--- src/rtl/logic_reduce_unit.sv ---
// Multi-channel bitwise reduction (AND/OR/XOR/NAND) with optional packet folding.
// Results are queued in a 2-entry output buffer behind a valid/ready handshake.
module logic_reduce_unit #(
    parameter int WIDTH    = 8,
    parameter int CHANNELS = 2
) (
    input  logic                      clk,
    input  logic                      rst,
    input  logic [CHANNELS*WIDTH-1:0] in_data,
    input  logic                      in_valid,
    output logic                      in_ready,
    input  logic                      in_last,
    input  logic [1:0]                op,
    input  logic                      accumulate,
    output logic [WIDTH-1:0]          out_data,
    output logic [7:0]                out_beats,
    output logic                      out_valid,
    input  logic                      out_ready
);

    typedef enum logic {S_IDLE, S_ACCUM} state_t;

    localparam logic [1:0] OP_OR   = 2'b01;
    localparam logic [1:0] OP_XOR  = 2'b10;
    localparam logic [1:0] OP_NAND = 2'b11;

    // NAND shares the AND fold; its inversion happens once on the finished result.
    function automatic logic [WIDTH-1:0] base_op(input logic [WIDTH-1:0] a,
                                                 input logic [WIDTH-1:0] b,
                                                 input logic [1:0]       sel);
        case (sel)
            OP_OR:   return a | b;
            OP_XOR:  return a ^ b;
            default: return a & b;
        endcase
    endfunction

    function automatic logic [WIDTH-1:0] reduce_beat(input logic [CHANNELS*WIDTH-1:0] d,
                                                     input logic [1:0]                sel);
        logic [WIDTH-1:0] r;
        r = d[WIDTH-1:0];
        for (int k = 1; k < CHANNELS; k++) begin
            r = base_op(r, d[k*WIDTH +: WIDTH], sel);
        end
        return r;
    endfunction

    function automatic logic [WIDTH-1:0] apply_inv(input logic [WIDTH-1:0] v,
                                                   input logic [1:0]       sel);
        return (sel == OP_NAND) ? ~v : v;
    endfunction

    function automatic logic [7:0] sat_inc(input logic [7:0] c);
        return (c == 8'hFF) ? c : c + 8'd1;
    endfunction

    state_t           r_state;
    state_t           w_next_state;
    logic [1:0]       r_op;
    logic [WIDTH-1:0] r_acc;
    logic [7:0]       r_cnt;

    logic             w_accept;
    logic [1:0]       w_op_eff;
    logic [WIDTH-1:0] w_beat;
    logic             w_push;
    logic [WIDTH-1:0] w_push_data;
    logic [7:0]       w_push_beats;
    logic             w_start;
    logic             w_fold;
    logic             w_close;
    logic             w_pop;

    logic [WIDTH-1:0] r_mem_data  [2];
    logic [7:0]       r_mem_beats [2];
    logic             r_wr_ptr;
    logic             r_rd_ptr;
    logic [1:0]       r_occ;

    assign w_accept = in_valid & in_ready;
    // Mid-packet the latched op wins over whatever is on the port.
    assign w_op_eff = (r_state == S_ACCUM) ? r_op : op;
    assign w_beat   = reduce_beat(in_data, w_op_eff);

    always_ff @(posedge clk) begin
        if (rst) begin
            r_state <= S_IDLE;
        end else begin
            r_state <= w_next_state;
        end
    end

    always_comb begin
        w_next_state = r_state;
        case (r_state)
            S_IDLE:  if (w_accept && accumulate && !in_last) w_next_state = S_ACCUM;
            S_ACCUM: if (w_accept && in_last)                w_next_state = S_IDLE;
            default: w_next_state = S_IDLE;
        endcase
    end

    always_comb begin
        w_push       = 1'b0;
        w_push_data  = '0;
        w_push_beats = 8'd0;
        w_start      = 1'b0;
        w_fold       = 1'b0;
        w_close      = 1'b0;
        if (w_accept) begin
            if (r_state == S_IDLE) begin
                if (!accumulate || in_last) begin
                    w_push       = 1'b1;
                    w_push_data  = apply_inv(w_beat, op);
                    w_push_beats = 8'd1;
                end else begin
                    w_start = 1'b1;
                end
            end else if (in_last) begin
                w_push       = 1'b1;
                w_close      = 1'b1;
                w_push_data  = apply_inv(base_op(r_acc, w_beat, r_op), r_op);
                w_push_beats = sat_inc(r_cnt);
            end else begin
                w_fold = 1'b1;
            end
        end
    end

    always_ff @(posedge clk) begin
        if (rst) begin
            r_acc <= '0;
            r_cnt <= 8'd0;
            r_op  <= 2'b00;
        end else if (w_start) begin
            r_acc <= w_beat;
            r_cnt <= 8'd1;
            r_op  <= op;
        end else if (w_fold) begin
            r_acc <= base_op(r_acc, w_beat, r_op);
            r_cnt <= sat_inc(r_cnt);
        end else if (w_close) begin
            r_acc <= '0;
            r_cnt <= 8'd0;
        end
    end

    // Output buffer: two slots addressed by 1-bit read/write pointers.
    assign w_pop = out_valid & out_ready;

    always_ff @(posedge clk) begin
        if (rst) begin
            r_wr_ptr <= 1'b0;
            r_rd_ptr <= 1'b0;
            r_occ    <= 2'd0;
        end else begin
            if (w_push) r_wr_ptr <= ~r_wr_ptr;
            if (w_pop)  r_rd_ptr <= ~r_rd_ptr;
            case ({w_push, w_pop})
                2'b10:   r_occ <= r_occ + 2'd1;
                2'b01:   r_occ <= r_occ - 2'd1;
                default: r_occ <= r_occ;
            endcase
        end
    end

    always_ff @(posedge clk) begin
        if (w_push) begin
            r_mem_data[r_wr_ptr]  <= w_push_data;
            r_mem_beats[r_wr_ptr] <= w_push_beats;
        end
    end

    assign out_valid = (r_occ != 2'd0);
    assign out_data  = out_valid ? r_mem_data[r_rd_ptr]  : '0;
    assign out_beats = out_valid ? r_mem_beats[r_rd_ptr] : 8'd0;
    // Readiness depends on stored occupancy only, never on out_ready.
    assign in_ready  = ~rst & (r_occ != 2'd2);

endmodule

--- config.mk ---
export PLATFORM = asap7
export DESIGN_NAME = logic_reduce_unit
export DESIGN_NICKNAME = d
export VERILOG_FILES = /design/src/rtl/logic_reduce_unit.sv
export SDC_FILE = /design/constraint.sdc
export NUM_CORES = 1
export LEC_CHECK = 0
export ABC_CLOCK_PERIOD_IN_PS = 350
export BUFFER_PORTS_ARGS = -buffer_cell BUFx2_ASAP7_75t_R
export CORE_MARGIN = 2
export CORE_UTILIZATION = 25
export CORNER = TC
export CTS_CLUSTER_SIZE = 24
export DETAILED_ROUTE_END_ITERATION = 8
export GPL_ROUTABILITY_DRIVEN = 0
export PLACE_DENSITY_LB_ADDON = 0.15
export REMOVE_ABC_BUFFERS = 1
export SYNTH_ARGS = -nofsm -noshare
export SYNTH_HDL_FRONTEND = slang
export SYNTH_SLANG_ARGS = --single-unit
--- constraint.sdc ---
# times in ps, capacitances in fF
create_clock -name clk -period 350 [get_ports clk]
set_input_delay 35 -clock clk [delete_from_list [all_inputs] [get_ports clk]]
set_output_delay 35 -clock clk [all_outputs]
set_load 2 [all_outputs]
==> qor.csv, run 1 <==
metric;value;unit
maxSlewViolCount;0;
ir_drop;2.89;mV
start_util;25.5;%
setup_slack;16.0;ps
area_delta_synth_final;11.9;%
yosysUniqueCellTypes;31;
io_pins;42;
ys_seq_elements;56;
crit_chain;OR3x1 -> OR5x1 -> OA211x2 -> AND3x1 -> AO21x1 -> OAI22x1 -> AND2x2;
port_buffers;41;
worstPathRequired;402;ps
first_pass_iters;4;
status;finished clean;
fp.dieW;19.1;um
period_share;95.4;%
yosysTopAreaCellShare;28.8;%
synthTopCellsByArea;DFFHQNx1, AO21x1, OA211x2;
route.m3.wl;631;um
m4_length;93;um
worst_pin_slew;118;ps
yosys.area.top_type;DFFHQNx1;
power_density;8150;mW/mm^2
vias_per_cell;7.20;
instances_no_fill;607;
place_inst;598;
overflow;0;
grt_max_degree;33;
synth.most_common_cell;DFFHQNx1;
wl_m2;663;um
arrival;386;ps
cpMaxStageDelayCell;DFFHQNx1;
critPathKind;reg -> reg;
slowest_delay;69;ps
wl_per_cell;2.35;um
path_clk_slew;33;ps
async_reset_ff_share;0;%
grt_use_total;4.64;%
clockRootBuffer;BUFx4;
dpl_cell_area;61.9;sq um
grt_pass1_vias;3856;
cts_setup_buffers;0;
setup_tns;0;ps
cts_tree;done;
dpl_worst_slack;19.1;ps
rows;55;
synth_cells;464;
ys.flop_type;DFFHQNx1;
finish.utilization;28.6;%
cts_hold_buf;1;
cp_max_fo;5;
clock_latency;62;ps
startpoint_type;flop;
drt-initial-drc-count;95;
setup_viol_count_final;0;
yosysWarnings;1;
yosysSeqAreaShare;28.8;%
hold_path.class;in -> reg;
relSlewSlack;63.1;%
path_delay_family;simple AND/OR/NAND/NOR gates;
max_cap_violations;0;
fmax;2990;MHz
cts_made_buffers;5;
drc;0;
wl;1.42;mm
syn_area;56.7;sq um
diodes;0;
hold_violations;0;
syn_avg_cell_area;0.122;sq um
final_antenna_net_count;0;
fin_skew;4.37;ps
end_kind;flop;
stdcell_area;63.5;sq um
rsz0062_at_grt;no;
dp_hpwl;1.09;mm
finalPower;0.517;mW
vias;4372;
core;222;sq um
drive_above_1_share;34.4;%
cp.buffers_inverters;0;
cts_sinks;56;
fp.dieH;19.1;um
die_area;363;sq um
cts_htree_levels;2;
ctsLongestPathBuffers;2;
timing.hold.ws;4.91;ps
cts_resized;0;
ys_top_cells_by_count;DFFHQNx1, INVx1, AO21x1;
finalCriticalPeriod;334;ps
fin_nets;520;
p_leak;54.8;nW
grt_pass1_wl;2.15;mm
-- path summary, 6_finish.rpt --
path / cells after the start / slack, ps / start / endpoint
worst max-delay path: 7 / 16 / r_cnt[1] / r_cnt[3]
worst min-delay path: 2 / 5 / op[0] / r_op[0]
worst max register to register: 7 / 16 / r_cnt[1] / r_cnt[3]
worst min register to register: 1 / 51 / r_mem_beats[1][1] / r_mem_beats[1][1]
-- area by class of cell --
type                       instances  area, sq um
fill                            1023          159
multi-input combinational        319         35.3
sequential                        56         16.3
timing repair buffer              59         4.72
tap                              110         3.21
inverter                          55         2.41
clock buffer                       7         1.15
clock inverter                     1        0.321
-- cells by family (layout without fill, tap and decap cells) --
group / Yosys count / after routing / share of synthesized area [%]
AOI/OAI and AO/OA: 150 / 150 / 31.3
and+or+nand+nor: 145 / 145 / 24.6
buffers and inverters: 89 / 122 / 8.92
DFF: 56 / 56 / 28.8
xor gates and xnor gates: 16 / 16 / 4.58
adders and majority gates: 8 / 8 / 1.85
-- report_power, final --
group / switching, mW / internal (mW) / total [mW] / leakage, nW
logic: 0.0706 / 0.0697 / 0.140 / 40.5
clock network: 0.0674 / 0.0686 / 0.136 / 1.76
registers: 0.0149 / 0.226 / 0.241 / 12.5
total: 0.153 / 0.364 / 0.517 / 54.8
-- per-layer routing --
layer  share of wire (%)  vias up  track usage (%)
M5                   2.5        0             1.23
M1                     -     1734                -
M7                     0        -                0
M4                   6.5       29             1.08
M2                    47     2413             11.6
M3                    44      196             8.66
M6                     0        0                0
-- registers in the layout, indices dropped and copies added, names as in the netlist, named ones only --
signal	count
r_cnt	8
r_op	2
r_acc	8
r_wr_ptr	1
r_occ	2
r_mem_beats	16
r_state	1
r_mem_data	16
r_rd_ptr	1
-- placed cells by master, fill, tap and decap left out, types with 5 or more instances in the layout --
cell | synthesis | layout
MAJx2 | 8 | 8
AO21x1 | 42 | 42
DFFHQNx1 | 56 | 56
AO32x1 | 8 | 8
AOI221x1 | 8 | 8
AND2x2 | 12 | 12
AND3x1 | 14 | 14
BUFx4 | 0 | 5
BUFx3 | 2 | 14
OA21x2 | 22 | 22
BUFx2 | 30 | 42
INVx1 | 55 | 55
AND4x1 | 8 | 8
AOI21x1 | 9 | 9
NAND2x1 | 36 | 36
XNOR2x2 | 13 | 13
OR4x1 | 31 | 31
OA211x2 | 31 | 31
OA22x2 | 8 | 8
AND3x2 | 7 | 7
NAND3x1 | 7 | 7
OR3x1 | 13 | 13
NOR2x1 | 14 | 14
AOI211x1 | 9 | 9
OAI22x1 | 11 | 11
(Power assumes the default switching activity.)
==> inputs of run 2 (changes only) <==
--- a/config.mk
+++ b/config.mk
@@ -13,8 +13,8 @@
 export CTS_CLUSTER_SIZE = 24
 export DETAILED_ROUTE_END_ITERATION = 8
 export GPL_ROUTABILITY_DRIVEN = 0
-export PLACE_DENSITY_LB_ADDON = 0.15
 export REMOVE_ABC_BUFFERS = 1
+export SLEW_MARGIN = 10
 export SYNTH_ARGS = -nofsm -noshare
 export SYNTH_HDL_FRONTEND = slang
 export SYNTH_SLANG_ARGS = --single-unit
==> run 2 against run 1 <==
Against the previous run: critical path depth unchanged; clock power is 6% lower; clock skew grew 1.6 ps; sequential power hardly changed; die area unchanged; cell count down 0.16%; register-to-register slack gained 4 ps; count of clock-buffer cells in the layout fell by 1; hold slack got worse by 0.78 ps; first-iteration DRC count is 15% lower; wire length decreased by 5.9%; highest routed layer is now M7.
==> qor.csv, run 2 (synthesis gave the netlist of run 1 again) <==
metric;value;unit;change
status;finished clean;;
core;222;sq um;unchanged
grt_max_degree;33;;unchanged
path_clk_slew;34;ps;about the same
cts_setup_buffers;0;;unchanged
relSlewSlack;59.6;%;-3.5 points
hold_violations;0;;unchanged
drc;0;;unchanged
vias;4407;;+0.80%
startpoint_type;flop;;
clock_latency;63;ps;about the same
start_util;25.5;%;unchanged
io_pins;42;;unchanged
maxSlewViolCount;0;;unchanged
cpMaxStageDelayCell;DFFHQNx1;;
drive_above_1_share;34.3;%;-0.13 points
die_area;363;sq um;unchanged
power.internal;0.354;mW;-2.7%
nFillCells;1008;;-1.5%
wl;1.34;mm;-5.9%
port_buffers;41;;unchanged
rows;55;;unchanged
rsz0062_at_grt;no;;
reg2reg_slack;20;ps;+4 ps
final_common_cell;DFFHQNx1;;
swShare;30.3;%;+0.73 points
drt-initial-drc-count;81;;-15%
worst_pin_slew;129;ps;+11.2 ps
cts_made_buffers;5;;unchanged
fp.dieW;19.1;um;unchanged
ctsLongestPathBuffers;2;;unchanged
end_kind;flop;;
diodes;0;;unchanged
finalCriticalPeriod;330;ps;-4.43 ps
cts_tree;done;;
final_antenna_net_count;0;;unchanged
pwr-share-comb;27.4;%;+0.3 points
vias_per_cell;7.27;;+0.97%
power_density;8040;mW/mm^2;-1.3%
overflow;0;;unchanged
arrival;383;ps;-3 ps
grt_pass1_wl;2.09;mm;-3.0%
p_seq_share;47.3;%;+0.8 points
clkPwrFrac;25.2;%;-1.1 points
grt_use_total;4.38;%;-0.26 points
period_share;94.2;%;-1.3 points
instances_no_fill;606;;-0.16%
dp_hpwl;1.01;mm;-7.3%
ir_drop;3.44;mV;+19%
finish.utilization;28.5;%;-0.098 points
setup_viol_count_final;0;;unchanged
max_cap_violations;0;;unchanged
grt_pass1_vias;4025;;+4.4%
p_leak;54.3;nW;-0.90%
crit_chain;OR3x1 -> OR5x1 -> OA211x2 -> AND3x1 -> AO21x1 -> OAI22x1 -> AND2x2;;
cts_htree_levels;2;;unchanged
fin_nets;519;;-0.19%
slowest_delay;66;ps;-2 ps
hold_path.class;in -> reg;;
clockRootBuffer;BUFx4;;
register_area;16.3;sq um;unchanged
critPathKind;reg -> reg;;
wl_per_cell;2.21;um;-5.7%
switching_power;0.154;mW;+0.76%
place_inst;597;;-0.17%
cp_max_fo;5;;unchanged
cts_sinks;56;;unchanged
worstPathRequired;404;ps;about the same
multi_input_area;35.3;sq um;unchanged
fp.dieH;19.1;um;unchanged
fmax;3030;MHz;+1.3%
first_pass_iters;4;;unchanged
fin_skew;6.00;ps;+1.63 ps
reg_top3;r_mem_beats x16, r_mem_data x16;;
most-common-layout-cells;DFFHQNx1, INVx1, AO21x1, BUFx2, NAND2x1;;
area_delta_synth_final;11.5;%;
timing.hold.ws;4.13;ps;-0.781 ps
## run 2: routing by layer
metal  share of wire, %  wire length, um  up-vias  GRT usage, %
M3                   48              649      247          8.84
M2                   38              503     2380          9.47
M7                 0.15                2        -        0.0622
M4                  9.3              125       44          1.27
M1                    -                -     1732             -
M6                    0                0        2             0
M5                  4.4               59        2          1.63
## run 2: layout make-up
class | instances | share of cell area, %
well taps | 110 | 5.07
repair buffers | 58 | 7.24
clock buffers | 6 | 1.50
clock inverters | 2 | 0.715
flip-flops and latches | 56 | 25.8
multi-input cells | 319 | 55.9
inverters | 55 | 3.80
## run 2: worst paths after layout
check / end / cells past startpoint / start
max reg2reg: r_cnt[3] / 7 / r_cnt[0]
min: r_op[0] / 2 / op[0]
max: r_cnt[3] / 7 / r_cnt[0]
min reg2reg: r_mem_beats[1][6] / 1 / r_mem_beats[1][6]
## run 2: metrics by stage
step           area (sq um)  power [mW]  setup TNS, ps  setup slack [ps]
6_report               63.2       0.508              0              20.4
2_1_floorplan          54.1       0.359          -1004             -55.6
4_1_cts                63.2       0.511              0              25.4
5_1_grt                63.2       0.524              0              12.2
3_5_place_dp           61.8       0.390              0              26.8
3_3_place_gp           61.8       0.388              0              28.8
## run 2: critical path: cells and delay by family (launching register included)
family	cells	cell delay (ps)
AO/OA/AOI/OAI	3	101
AND/OR/NAND/NOR	4	153
flip-flops	1	66
## run 2: power groups by stage
stage / Clock, mW / Sequential, mW / Combinational (mW)
6_report: 0.128 / 0.241 / 0.139
5_1_grt: 0.135 / 0.242 / 0.147
4_1_cts: 0.130 / 0.241 / 0.140
3_5_place_dp: 0 / 0.249 / 0.140
3_3_place_gp: 0 / 0.249 / 0.138
2_1_floorplan: 0 / 0.253 / 0.106
## run 2: what timing repair did
| item | CTS | global route |
|---|---|---|
| hold buffers | 1 | 0 |
| endpoints found under the hold margin | 1 | 0 |
| gates resized for setup | 0 | 0 |
==> inputs of run 3 (changes only) <==
==> constraint.sdc (replaced) <==
# times in ps, capacitances in fF
create_clock -name clk -period 350 [get_ports clk]
set_input_delay 70 -clock clk [delete_from_list [all_inputs] [get_ports clk]]
set_output_delay 70 -clock clk [all_outputs]
set_load 2 [all_outputs]
==> run 3 against run 2 <==
Against the previous run: via count up 1.0%; clock skew down 0.64 ps; register-to-register slack worse by 5 ps; cell count up 0.33%; sequential power about the same; global-route usage up 0.13 points; non-clock buffer count up 2; fmax down 1.4%; combinational power about the same; count of clock-buffer cells in the layout unchanged; worst setup slack worse by 4.7 ps; largest power group unchanged.
==> qor.csv, run 3 (synthesis gave the netlist of run 1 again) <==
metric;value;unit;change
drt-initial-drc-count;115;;+42%
vias;4453;;+1.0%
crit_chain;INVx1 -> OA211x2 -> AND2x2 -> NAND2x1 -> AO21x1 -> AOI221x1 -> OA21x2;;
finalCriticalPeriod;334;ps;+4.66 ps
wl;1.38;mm;+2.8%
critPathKind;reg -> reg;;
cts_tree;done;;
diodes;0;;unchanged
fin_nets;521;;+0.39%
clockRootBuffer;BUFx4;;
port_buffers;41;;unchanged
cpMaxStageDelayCell;DFFHQNx1;;
path_clk_slew;35;ps;about the same
finalPower;0.511;mW;+0.50%
wl_m2;553;um;+9.9%
final_antenna_net_count;0;;unchanged
power_density;8050;mW/mm^2;+0.10%
cp_max_fo;11;;+6
wl_per_cell;2.27;um;+2.5%
relSlewSlack;60.0;%;+0.32 points
drc;0;;unchanged
final_common_cell;DFFHQNx1;;
rows;55;;unchanged
ctsLongestPathBuffers;2;;unchanged
drive_above_1_share;34.7;%;+0.46 points
slowest_delay;76;ps;+10 ps
io_pins;42;;unchanged
fp.dieW;19.1;um;unchanged
startpoint_type;flop;;
fp.dieH;19.1;um;unchanged
worstPathRequired;401;ps;-3 ps
nFillCells;1021;;+1.3%
route.m3.wl;677;um;+4.3%
dp_hpwl;1.05;mm;+4.0%
cts_made_buffers;5;;unchanged
vias_per_cell;7.32;;+0.71%
grt_pass1_vias;4108;;+2.1%
m4_length;104;um;-17%
max_cap_violations;0;;unchanged
hold_path.class;in -> reg;;
die_area;363;sq um;unchanged
most-common-layout-cells;DFFHQNx1, INVx1, AO21x1, BUFx2, NAND2x1;;
setup_viol_count_final;0;;unchanged
setup_tns;0;ps;unchanged
grt_pass1_wl;2.15;mm;+3.1%
cts_htree_levels;2;;unchanged
fmax;2990;MHz;-1.4%
fin_skew;5.36;ps;-0.642 ps
maxSlewViolCount;0;;unchanged
p_leak;54.8;nW;+0.88%
reg_top3;r_mem_beats x16, r_mem_data x16;;
worst_pin_slew;128;ps;-1.02 ps
reg2reg_slack;16;ps;-5 ps
arrival;385;ps;+2 ps
overflow;0;;unchanged
area_delta_synth_final;12.0;%;
rsz0062_at_grt;no;;
grt_max_degree;33;;unchanged
grt_use_total;4.51;%;+0.13 points
instances_no_fill;608;;+0.33%
end_kind;flop;;
clock_latency;63;ps;about the same
period_share;95.5;%;+1.3 points
first_pass_iters;4;;unchanged
core;222;sq um;unchanged
ir_drop;2.91;mV;-15%
cts_hold_buf;0;;-1
status;finished clean;;
place_inst;600;;+0.50%
start_util;25.5;%;unchanged
cts_sinks;56;;unchanged
hold_violations;0;;unchanged
[run 3: path summary, 6_finish.rpt]
path	from	endpoint	depth (start not counted)
worst min-delay path	out_ready	r_occ[1]	3
worst max register to register	r_occ[0]	r_mem_data[0][0]	7
worst min register to register	r_mem_beats[1][0]	r_mem_beats[1][0]	1
worst max-delay path	r_occ[0]	r_mem_data[0][0]	7
[run 3: worst max-delay path: cells and delay by family (launching register included)]
family	cells	cell delay [ps]
flip-flops	1	76
AO/OA/AOI/OAI	4	139
buffers and inverters	1	29
AND/OR/NAND/NOR	2	75
[run 3: area by class of cell]
| type | instances | area [sq um] | share of cell area (%) |
|---|---|---|---|
| clock buffers | 6 | 0.948 | 1.49 |
| clock inverters | 2 | 0.452 | 0.712 |
| inverters | 55 | 2.41 | 3.79 |
| multi-input cells | 319 | 35.4 | 55.7 |
| flip-flops and latches | 56 | 16.3 | 25.7 |
| well taps | 110 | 3.21 | 5.05 |
| repair buffers | 60 | 4.77 | 7.51 |
[run 3: routing by layer]
layer  vias to the layer above  GRT usage (%)  share of wire, %
M7                           -              0                 0
M6                           0              0                 0
M5                           0           1.27               3.1
M4                          30           1.13               7.5
M3                         225           9.24                49
M2                        2463           10.1                40
M1                        1735              -                 -
[run 3: stage by stage]
| stage | utilization [%] | hold WS (ps) | area, sq um | worst slack [ps] |
|---|---|---|---|---|
| after floorplan | - | 51.0 | 54.1 | -55.6 |
| after global placement | 27.9 | 53.0 | 62.0 | 11.0 |
| after detailed placement | 27.9 | 53.3 | 62.0 | 8.37 |
| after CTS | 28.6 | 35.2 | 63.4 | 0.974 |
| after global routing | 28.6 | 34.8 | 63.5 | 6.75 |
| final | 28.6 | 36.9 | 63.5 | 15.8 |
[run 3: where the power goes]
group	switching [mW]	internal (mW)	leakage (nW)
logic	0.0702	0.0703	40.6
registers	0.0157	0.226	12.5
clock network	0.0700	0.0592	1.62
[run 3: repair_timing]
item / in CTS / in global routing
resized for setup: 0 / 1
endpoints found under the setup margin: 0 / 16
setup buffers: 0 / 0
